[config.mk]
export PLATFORM = asap7
export DESIGN_NAME = trap_ctrl
export DESIGN_NICKNAME = d
export VERILOG_FILES = /design/src/rtl/trap_ctrl.sv
export SDC_FILE = /design/constraint.sdc
export NUM_CORES = 1
export LEC_CHECK = 0
export ABC_AREA = 1
export BUFFER_PORTS_ARGS = -buffer_cell BUFx2_ASAP7_75t_R
export CORE_ASPECT_RATIO = 1.4
export CORE_UTILIZATION = 49
export CORNER = TC
export DETAILED_ROUTE_END_ITERATION = 7
export GPL_ROUTABILITY_DRIVEN = 1
export PLACE_DENSITY = 0.86
export SLEW_MARGIN = 40
export SYNTH_ARGS = -nofsm -noshare
export SYNTH_HDL_FRONTEND = slang
export SYNTH_SLANG_ARGS = --single-unit
[constraint.sdc]
# times in ps, capacitances in fF
create_clock -name clk -period 660 [get_ports clk]
set_input_delay 66 -clock clk [delete_from_list [all_inputs] [get_ports clk]]
set_output_delay 66 -clock clk [all_outputs]
set_load 5 [all_outputs]
[src/rtl/trap_ctrl.sv]
// Machine-mode trap controller: ecall/interrupt arbitration, mcause capture, entry/return strobes.
// Define TRAP_CTRL_EDGE_IRQ_EN for sticky rising-edge interrupt capture; default is level-sensitive.
module trap_ctrl #(
  parameter  int NUM_SRC       = 4,
  parameter  int IRQ_CODE_BASE = 16,
  parameter  int ECALL_CODE    = 11,
  localparam int SRC_W         = (NUM_SRC > 1) ? $clog2(NUM_SRC) : 1
) (
  input  logic               clk,
  input  logic               Rst_n,
  input  logic [NUM_SRC-1:0] irq,
  input  logic [NUM_SRC-1:0] irq_mask,
  input  logic               mie_global,
  input  logic               ecall,
  input  logic               trap_ret,
  input  logic               mem_hold,
  output logic               trapping,
  output logic               trigger_trap,
  output logic               trigger_trap_ret,
  output logic [31:0]        mcause,
  output logic [NUM_SRC-1:0] pending,
  output logic [SRC_W-1:0]   active_id
);

  typedef enum logic [1:0] {IDLE, ENTER, ACTIVE, EXIT} state_t;

  state_t             state_q, state_d;
  logic [NUM_SRC-1:0] cand;
  logic [SRC_W-1:0]   sel_id;
  logic               req;
  logic               enter;

  // Lowest enabled pending index wins; ecall outranks every interrupt.
  always_comb begin
    // NOTE: every always_comb output gets a default first so no path infers a latch.
    cand   = pending & irq_mask & {NUM_SRC{mie_global}};
    sel_id = '0;
    for (int i = NUM_SRC - 1; i >= 0; i--) begin
      if (cand[i]) sel_id = SRC_W'(i);
    end
    req   = ecall | (|cand);
    enter = (state_q == IDLE) && req && !mem_hold;
  end

  always_comb begin
    state_d = state_q;
    if (!mem_hold) begin
      unique case (state_q)
        IDLE:    if (req) state_d = ENTER;
        ENTER:   state_d = ACTIVE;
        ACTIVE:  if (trap_ret) state_d = EXIT;
        EXIT:    state_d = IDLE;
        default: state_d = IDLE;
      endcase
    end
  end

  // Strobes decode straight from state, so a frozen FSM holds them at their level.
  assign trigger_trap     = (state_q == ENTER);
  assign trigger_trap_ret = (state_q == EXIT);
  assign trapping         = (state_q == ENTER) || (state_q == ACTIVE);

  // NOTE: sequential state uses non-blocking assignments and an async active-low reset
  // so that reset clears the controller even mid-trap without waiting for a clock.
  always_ff @(posedge clk or negedge Rst_n) begin
    if (!Rst_n) begin
      state_q   <= IDLE;
      mcause    <= '0;
      active_id <= '0;
    end else begin
      state_q <= state_d;
      if (enter) begin
        if (ecall) begin
          mcause <= {1'b0, 31'(ECALL_CODE)};
        end else begin
          mcause    <= {1'b1, 31'(IRQ_CODE_BASE) + 31'(sel_id)};
          active_id <= sel_id;
        end
      end
    end
  end

`ifdef TRAP_CTRL_EDGE_IRQ_EN
  logic [NUM_SRC-1:0] irq_q;
  logic [NUM_SRC-1:0] take_clr;

  // Only the interrupt actually taken at entry is cleared; a fresh edge in that cycle re-sets it.
  always_comb begin
    take_clr = '0;
    for (int i = 0; i < NUM_SRC; i++) begin
      take_clr[i] = enter && !ecall && (sel_id == SRC_W'(i));
    end
  end

  always_ff @(posedge clk or negedge Rst_n) begin
    if (!Rst_n) begin
      irq_q   <= '0;
      pending <= '0;
    end else begin
      irq_q   <= irq;
      pending <= (pending & ~take_clr) | (irq & ~irq_q);
    end
  end
`else
  always_ff @(posedge clk or negedge Rst_n) begin
    if (!Rst_n) pending <= '0;
    else        pending <= irq;
  end
`endif

endmodule
# [Word-level counts from Yosys, hierarchy flattened]
# Cells that the tools add are included.
[totals] register_bits=40 latchBits=0 ramBits=0 rom_bits=0 input_bits=14 out_inout_bits=41 word_cells=31 n_memories=0
[op_classes] addsub=1 mul=0 div=0 magnitude_cmp=0 eq_ne=5 n_shift=0 n_mux=8 bitwise=5 reduce_logical=8
[op_table] operator="$mux 32" n=1
[op_table] operator="$mux 2" n=6
[op_table] operator="$and 4x4->4" n=2
[op_table] operator="$pmux 2 s4" n=1
[op_table] operator="$add 5x2->6 const A" n=1
[op_table] operator="$eq 2x2->1 const B" n=2
[op_table] operator="$ne 2x2->1 const B" n=2
[op_table] operator="$reduce_or 4->1" n=1
[op_table] operator="$reduce_and 3->1" n=1
[op_table] operator="$eq 2x1->1 const B" n=1
[op_table] operator="$logic_and 1x1->1" n=2
[op_table] operator="$logic_not 2->1" n=1
[op_table] operator="$not 1->1" n=2
[op_table] operator="$reduce_and 2->1" n=1
[op_table] operator="$logic_not 1->1" n=1
[op_table] operator="$logic_or 1x1->1" n=1
[op_table] operator="$or 1x1->1" n=1

# [Depth between registers and ports, before layout]
# Gate-level depths: netlist (run 1).
[logic_depth] ltp_word=8 mapped_depth=8 depth_no_buf=7

# [Least setup slack after synthesis (run 1)]
# No wires, ideal clock.
[synth_path] path_kind="register to register" start="register state_q[0]" end="register active_id[0]" setup_ps=21.7 arrival_time_ps=198.5 required_time_ps=638.3 path_slack_ps=439.8 stages_incl_launch_ff=8 path_buffers=0 period_less_slack_ps=220.2 cell_sequence="DFFASRHQNx1 -> NAND2x2 -> NOR2x2 -> NAND2x1 -> INVx1 -> OAI21x1 -> NAND2x1 -> NAND2x1"
[synth_via] elab_chain_len=4
[synth_lines] item="start: declaration" line_no="27" source="state_t state_q, state_d;"
[synth_lines] item="start signal: assignment" line_no="71" source="state_q <= state_d;"
[synth_lines] item="$logic_not 2->1" line_no="42" source="enter = (state_q == IDLE) && req && !mem_hold;"
[synth_lines] item="$logic_and 1x1->1 (2 in a row)" line_no="42"
[synth_lines] item="$reduce_and 2->1 (no line)"
[synth_lines] item="end signal: assignment" line_no="77" source="active_id <= sel_id;"
[synth_lines] item="end: declaration" line_no="22" source="output logic [SRC_W-1:0] active_id"
# No other way between the ends.
# A chain may end at the register's enable or synchronous reset.

# [Worst setup path in the final report (run 1)]
[layout_path] start="register state_q[0]" end="output port trapping"
[layout_via] elab_chain_len=2 word_cells_on_any_way=3 classes_between="eq/ne: 2; reduce/logical: 1"
[layout_lines] item="$eq 2x1->1 or $eq 2x2->1 (tied branches)" line_no="61" source="assign trapping = (state_q == ENTER) || (state_q == ACTIVE);"
[layout_lines] item="$logic_or 1x1->1 *" line_no="61"
[layout_lines] item="end: declaration" line_no="17" source="output logic trapping,"
# Mark *: on every way between the ends. The rest lies on a longest branch, timed or not.

==> results.yml, run 1 <==
outcome:
  run_status: "complete, no violations"
timing:
  worstMarginPinSlew_ps: 68.96
  clock_skew_ps: 2.414
  final-hold-violation-count: 0
  tns_ps: 0
  setup_viol: 0
  fin_crit_sh: 0.4090
  fmax_ghz: 3.705
  slew_headroom: 0.7845
  rsz0062_at_grt: "false"
  layout_min_cycle_time_ps: 269.9
  report.final.slew_viol_count: 0
logic_synthesis:
  ys_warn_count: 1
  ys_seq_area_frac: 0.3628
  async_flop_share: 1.000
  syn_area_per_cell_sq_um: 0.1172
  ys_seq_elements: 12
  netlist_instances: 107
  synth_area_leaders: "DFFASRHQNx1, BUFx2, NAND2x1, INVx1, AOI21x1"
  synth.top_cell.area_share: 0.3628
  synth_largest_area_cell: "DFFASRHQNx1"
  synth_area_sq_um: 12.54
  ys_types: 20
  synth_ff_type: "DFFASRHQNx1"
  yosysMostFrequentCell: "BUFx2"
  synthTopCellsByCount: "BUFx2, INVx1, DFFASRHQNx1, NAND2x1, NOR2x1"
grt:
  overflow: 0
  grt_busiest_layer: "M3"
  m3_usage: 0.1075
  grt_pass1_wl_um: 348
  track_usage: 0.05249
  grt_max_degree: 13
  grt_pass1_vias: 876
  m2_usage: 0.08956
  use_m4: 0.02771
floorplan:
  die_x_um: 6.275
  coreArea_sq_um: 23.88
  row_count: 21
  die_height_um: 7.985
  dieArea_sq_um: 50.11
  io_pins: 55
  start_util: 0.5250
detailed_routing:
  antenna_left: 0
  wirelength_um: 207
  vias: 810
  first_pass_iters: 1
  vias_per_cell: 4.309
  wl_per_cell_um: 1.101
  drt_iter0_drc: 0
  drcViolationCount: 0
cts:
  cts.sinks: 12
  cts_setup_buffers: 0
  cts_hold_buffers: 0
  cts_tree: "built"
  ctsResizeCount: 0
  htreeDepth: 1
  numCtsBuffers: 3
  clock-root-buffer: "BUFx2"
  clock_latency_ps: 41
  clockBufferDepth: 2
  clk_pin_slew_ps: 23
placement:
  place_hpwl_um: 193.8
  place_congestion: 0.5211
  dp.cells: 184
  io_buffers: 27
worst_setup_path:
  required_ps: 594
  critPathKind: "register to output port"
  path_buf_inv: 1
  critical_path.max_stage_delay_ps: 87
  end_kind: "output port"
  startpoint_type: "register"
  arrival_ps: 204
  crit_fanout: 5
  cpMaxStageDelayCell: "DFFASRHQNx1"
  critical-path-top-delay-family: "flip-flops"
  path_cells: "XOR2x2, BUFx2"
finish:
  syn_to_final_growth_pct: 24.07
  drive_gt1_frac: 0.2945
  antenna_cells: 0
  nFillCells: 163
  layout.nets: 161
  fin_cells: 188
  final_core_utilization: 0.6514
flow_run:
  maxCapViolCount: 0
hold_path:
  hp-class: "input port to asynchronous set/reset pin"
power_and_ir_drop:
  p_leak_nw: 8.862
  powerDensity_nw_per_um2: 7779
  vdd_drop_max_v: 0.003155
## sequential cells by signal, summed over array words and instances (netlist names)
name       cells
pending        4
state_q        2
active_id      2
mcause         4
## final cells by class
type / instances / area [sq um] / share of cell area
multi-input cells: 45 / 4.855 / 0.3121
flip-flops and latches: 12 / 4.549 / 0.2924
repair buffers: 27 / 1.968 / 0.1265
tie cells: 39 / 1.706 / 0.1097
well taps: 42 / 1.225 / 0.07873
inverters: 19 / 0.8602 / 0.05530
clock buffers: 4 / 0.3937 / 0.02530
## per-layer routing
| metal | vias up | wire length, um | part of all wire |
|---|---|---|---|
| M4 | 30 | 21 | 0.10 |
| M1 | 326 | - | - |
| M5 | 0 | 18 | 0.087 |
| M6 | 0 | 0 | 0 |
| M2 | 386 | 65 | 0.31 |
| M7 | - | 0 | 0 |
| M3 | 68 | 101 | 0.49 |
## final timing paths
kind	from	end	slack (ps)	cells after the start
min in group clk	irq[1]	pending[1]$_DFF_PN0_	23	1
max in group asynchronous	Rst_n	state_q[1]$_DFFE_PN0P_	620	1
worst min-delay path	Rst_n	mcause[3]$_DFFE_PN0P_	22	1
worst max-delay path	state_q[0]$_DFFE_PN0P_	trapping	390	2
worst min register to register	mcause[4]$_DFFE_PN0P_	mcause[4]$_DFFE_PN0P_	56	1
worst max register to register	state_q[1]$_DFFE_PN0P_	active_id[0]$_DFFE_PN0P_	421	7
## cell families (layout without fill, tap and decap cells)
kind of cell | Yosys count | after routing | synth area share
AO/OA/AOI/OAI | 14 | 14 | 0.1267
XOR/XNOR | 1 | 1 | 0.01279
buffers and inverters | 48 | 50 | 0.2430
flip-flops | 12 | 12 | 0.3628
other | 2 | 39 | 0.006977
AND/OR/NAND/NOR | 30 | 30 | 0.2477
## stage by stage
stage	area [sq um]	worst slack, ps	hold slack (ps)	total power (W)
global route	15.56	385.3	19.94	0.0001254
detailed placement	15.16	415.1	56.91	0.0001053
floorplan	14.16	439.8	44.84	0.00009526
CTS	15.56	389.5	22.69	0.0001219
global placement	15.16	421.3	56.65	0.0001047
finish	15.56	390.1	21.93	0.0001210
## placed cells by master, fill, tap and decap left out, types with 2 or more instances in the layout
cell type    synthesis  final
BUFx2               28     30
TIELOx1              1     27
INVx1               18     18
DFFASRHQNx1         12     12
TIEHIx1              1     12
NAND2x1             10     10
NOR2x1               8      8
AOI21x1              6      6
OAI21x1              6      6
NOR2x2               4      4
NAND2x2              3      3
AND2x2               2      2
## power by group
group          switching, W  leakage [nW]  internal, W
clock            0.00000710         0.443   0.00000969
combinational     0.0000435          6.26    0.0000222
sequential       0.00000760          2.16    0.0000309
total             0.0000582          8.86    0.0000628
No activity file was read; power rests on OpenSTA's default activity.
==> inputs of run 2 (changes only) <==
- CORE_UTILIZATION: 49 -> 45
- PLACE_DENSITY: 0.86 -> 0.8
- clock period: 660 -> 250 ps (I/O delays scaled with it)
==> run 2 against run 1 <==
Die area up 6.3%. Global-route usage is 0.11 points higher. First-iteration DRC count is the same. Via count rose by 5.9%. Worst hold slack worse by 11 ps. Sequential cell count is the same. Setup slack got worse by 370 ps. Sequential power is 150% higher. Count of clock-buffer cells in the layout unchanged. Critical endpoint unchanged. Largest cell class unchanged. Largest power group unchanged. Highest routed layer unchanged.
==> results.yml, run 2 (same netlist as run 1, synthesis figures left out) <==
timing:
  setup_viol: 0
  clock_skew_ps: 3.162
  rsz0062_at_grt: "false"
  layout_min_cycle_time_ps: 233.9
  tns_ps: 0
  final-hold-violation-count: 0
  slew_headroom: 0.8326
  report.final.slew_viol_count: 0
  fmax_ghz: 4.276
  fin_crit_sh: 0.9354
  worstMarginPinSlew_ps: 53.56
finish:
  antenna_cells: 0
  drive_gt1_frac: 0.3481
  multiInputGateArea_sq_um: 4.855
  nFillCells: 167
  final_common_cell: "BUFx2"
  layout.nets: 173
  reg_top3: "mcause: 4 flops, pending: 4 flops"
  syn_to_final_growth_pct: 31.74
  fin_cells: 202
  regArea_sq_um: 4.549
  layout_common_cells: "BUFx2, TIELOx1, INVx1"
cts:
  clk_pin_slew_ps: 24
  clockBufferDepth: 2
  clock_latency_ps: 42
  cts_setup_buffers: 0
  cts_hold_buffers: 10
  htreeDepth: 1
  cts_tree: "built"
  numCtsBuffers: 3
  ctsResizeCount: 0
  cts.sinks: 12
  clock-root-buffer: "BUFx2"
grt:
  overflow: 0
  track_usage: 0.05360
  grt_max_degree: 13
  grt_pass1_wl_um: 366
  grt_pass1_vias: 919
floorplan:
  row_count: 22
  die_height_um: 8.245
  coreArea_sq_um: 26.30
  start_util: 0.4767
  io_pins: 55
  dieArea_sq_um: 53.27
  die_x_um: 6.461
detailed_routing:
  wirelength_um: 217
  vias_per_cell: 4.248
  wl_per_cell_um: 1.074
  first_pass_iters: 1
  drt_iter0_drc: 0
  antenna_left: 0
  drcViolationCount: 0
  vias: 858
power_and_ir_drop:
  powerDensity_nw_per_um2: 20040
  vdd_drop_max_v: 0.01061
  p_leak_nw: 9.754
placement:
  io_buffers: 27
  place_congestion: 0.5182
  place_hpwl_um: 189.4
  dp.cells: 188
worst_setup_path:
  critPathKind: "register to output port"
  arrival_ps: 209
  crit_fanout: 5
  startpoint_type: "register"
  end_kind: "output port"
  required_ps: 225
hold_path:
  hp-class: "input port to asynchronous set/reset pin"
outcome:
  run_status: "complete, no violations"
flow_run:
  maxCapViolCount: 0
[run 2: cell types whose count changed in the layout (fill, tap and decap cells not counted)]
cell | previous run | this run
BUFx2 | 30 | 40
BUFx3 | 0 | 2
[run 2: power by group]
| part | internal, W | total, W | switching, W |
|---|---|---|---|
| sequential | 0.0000815 | 0.0000951 | 0.0000136 |
| clock | 0.0000256 | 0.0000453 | 0.0000197 |
| combinational | 0.0000664 | 0.000191 | 0.000124 |
| total | 0.000174 | 0.000331 | 0.000157 |
[run 2: final timing paths]
check | start | to | slack (ps) | depth (start not counted)
max reg2reg | state_q[1]$_DFFE_PN0P_ | active_id[0]$_DFFE_PN0P_ | 37 | 7
min reg2reg | mcause[4]$_DFFE_PN0P_ | mcause[4]$_DFFE_PN0P_ | 56 | 1
max | state_q[1]$_DFFE_PN0P_ | trapping | 16 | 3
max in group asynchronous | Rst_n | state_q[1]$_DFFE_PN0P_ | 220 | 3
min | Rst_n | mcause[4]$_DFFE_PN0P_ | 11 | 3
min in group clk | irq[0] | pending[0]$_DFF_PN0_ | 15 | 3
[run 2: worst max-delay path, cell delays in order, from the launching register on]
cell and delay (ps):
DFFASRHQNx1 72, BUFx3 32, XOR2x2 36, BUFx2 27
[run 2: layout make-up]
cell class | instances | share of cell area
multi-input cells | 45 | 0.2939
flip-flops and latches | 12 | 0.2754
repair buffers | 39 | 0.1739
tie cells | 39 | 0.1033
well taps | 44 | 0.07767
inverters | 19 | 0.05207
clock buffers | 4 | 0.02383
[run 2: layer usage]
metal / share of wire / track usage / up-vias / routed length, um
M7: 0 / 0 / - / 0
M6: 0 / 0 / 0 / 0
M5: 0.060 / 0.02605 / 0 / 13
M4: 0.16 / 0.04265 / 22 / 35
M3: 0.46 / 0.1067 / 66 / 100
M2: 0.32 / 0.08921 / 420 / 69
M1: - / - / 350 / -
[run 2: stage by stage]
| step | hold WS [ps] | cell area, sq um | power [W] | utilization | setup slack [ps] |
|---|---|---|---|---|---|
| 6_report | 10.64 | 16.52 | 0.0003310 | 0.6280 | 16.15 |
| 5_1_grt | 11.18 | 16.52 | 0.0003430 | 0.6280 | 8.498 |
| 4_1_cts | 10.56 | 16.52 | 0.0003332 | 0.6280 | 14.29 |
| 3_5_place_dp | 30.50 | 15.40 | 0.0002860 | 0.5854 | 37.64 |
| 3_3_place_gp | 30.42 | 15.40 | 0.0002836 | 0.5854 | 40.71 |
| 2_1_floorplan | 3.837 | 14.16 | 0.0002515 | - | 29.81 |
==> inputs of run 3 (changes only) <==
- CORE_ASPECT_RATIO: 1.4 -> not set
==> run 3 against run 2 <==
Sequential cell count stayed put. First-iteration DRC count grew 1. Combinational power about the same. Worst hold slack improved by 0.49 ps. Cell area is 1.1% lower. Power decreased by 0.11%. Clock power barely moved. Core utilization shrank 2.0 points. Critical path depth unchanged. Critical path type unchanged. Largest power group unchanged. Highest routed layer unchanged.
==> results.yml, run 3 (same netlist as run 1, synthesis figures left out) <==
cts:
  cts_tree: "built"
  clockBufferDepth: 2
  clk_pin_slew_ps: 25
  clock-root-buffer: "BUFx2"
  numCtsBuffers: 3
  cts.sinks: 12
  cts_setup_buffers: 0
  htreeDepth: 1
  clock_latency_ps: 42
finish:
  final_common_cell: "BUFx2"
  fin_cells: 196
  layout_common_cells: "BUFx2, TIELOx1, INVx1"
  antenna_cells: 0
  layout.nets: 173
  syn_to_final_growth_pct: 30.35
  drive_gt1_frac: 0.3481
  final_area_sq_um: 16.34
  reg_top3: "mcause: 4 flops, pending: 4 flops"
  final_core_utilization: 0.6082
detailed_routing:
  first_pass_iters: 2
  top_layer_used: "M5"
  drcViolationCount: 0
  wirelength_um: 218
  dr_wl_m3_um: 95
  wl_per_cell_um: 1.112
  vias_per_cell: 4.286
  drt_iter0_drc: 1
  wirelength_m2_um: 59
  wl_m4_um: 33
  antenna_left: 0
  vias: 840
grt:
  grt_pass1_wl_um: 367
  track_usage: 0.05515
  overflow: 0
  grt_max_degree: 13
  grt_pass1_vias: 923
worst_setup_path:
  critical_path.max_stage_delay_ps: 76
  path_cells: "BUFx3, XOR2x2, BUFx2"
  path_buf_inv: 2
  critical-path-top-delay-family: "flip-flops"
  required_ps: 225
  crit_fanout: 3
  cpMaxStageDelayCell: "DFFASRHQNx1"
  end_kind: "output port"
  critPathKind: "register to output port"
  startpoint_type: "register"
  arrival_ps: 211
power_and_ir_drop:
  p_int_w: 0.0001735
  switching_share: 0.4751
  clkPwrFrac: 0.137
  power_frac_comb: 0.575
  netSwitchingPower_w: 0.0001571
  powerDensity_nw_per_um2: 20230
  total_power_w: 0.0003307
  p_leak_nw: 9.754
  vdd_drop_max_v: 0.009831
  seqPwrFrac: 0.289
timing:
  fin_crit_sh: 0.9438
  layout_min_cycle_time_ps: 235.9
  slew_headroom: 0.8331
  worstMarginPinSlew_ps: 53.41
  setup_viol: 0
  tns_ps: 0
  clock_skew_ps: 3.903
  final-hold-violation-count: 0
  report.final.slew_viol_count: 0
  rsz0062_at_grt: "false"
  fmax_ghz: 4.238
placement:
  place_congestion: 0.5256
  place_hpwl_um: 195.3
  io_buffers: 27
  dp.cells: 182
  placed_area_sq_um: 15.22
flow_run:
  maxCapViolCount: 0
floorplan:
  dieArea_sq_um: 52.97
  io_pins: 55
  row_count: 19
  die_x_um: 7.278
  coreArea_sq_um: 26.87
  start_util: 0.4666
  die_height_um: 7.278
hold_path:
  hp-class: "input port to asynchronous set/reset pin"
outcome:
  run_status: "complete, no violations"
## run 3: worst register-to-register path: cells and delay by family (launching register included)
kind                   cells  stage delay, ps
AOI/OAI and AO/OA          1              17
DFF                        1              76
buffers and inverters      1              16
and+or+nand+nor            5              90
## run 3: metrics by stage
step	hold slack [ps]	worst slack, ps
floorplan	3.837	29.81
global route	12.31	9.135
CTS	11.12	12.81
global placement	30.11	39.89
detailed placement	30.51	35.33
finish	11.13	14.06
## run 3: final cells by class
type,instances,area (sq um)
well taps,38,1.108
clock buffers,4,0.3937
fillers,158,10.53
multi-input cells,45,4.855
tie cells,39,1.706
inverters,19,0.8602
repair buffers,39,2.872
flip-flops and latches,12,4.549
## run 3: per-layer routing
metal / up-vias / global-route usage
M2: 393 / 0.08580
M6: 0 / 0
M4: 33 / 0.04630
M3: 64 / 0.1054
M5: 0 / 0.03821
M7: - / 0
M1: 350 / -
## run 3: final timing paths
check                      slack [ps]  depth (start not counted)                       end                   start
setup / recovery                   14                          3                  trapping  state_q[0]$_DFFE_PN0P_
hold / removal                     11                          3      pending[1]$_DFF_PN0_                   Rst_n
setup reg to reg                   36                          7  active_id[0]$_DFFE_PN0P_  state_q[0]$_DFFE_PN0P_
hold reg to reg                    56                          1     mcause[4]$_DFFE_PN0P_   mcause[4]$_DFFE_PN0P_
max in group asynchronous         218                          3    state_q[1]$_DFFE_PN0P_                   Rst_n
min in group clk                   14                          3      pending[0]$_DFF_PN0_                  irq[0]
## run 3: power groups by stage
stage	Sequential [W]	Clock, W	Combinational [W]
floorplan	0.0000973	0	0.000154
global placement	0.0000971	0	0.000187
detailed placement	0.0000976	0	0.000189
CTS	0.0000959	0.0000455	0.000192
global route	0.0000971	0.0000473	0.000199
finish	0.0000955	0.0000452	0.000190
## run 3: what timing repair did
action / CTS / global route
setup endpoints to repair: 0 / 0
hold buffers: 10 / 0
endpoints found under the hold margin: 16 / 0
resized for setup: 0 / 0
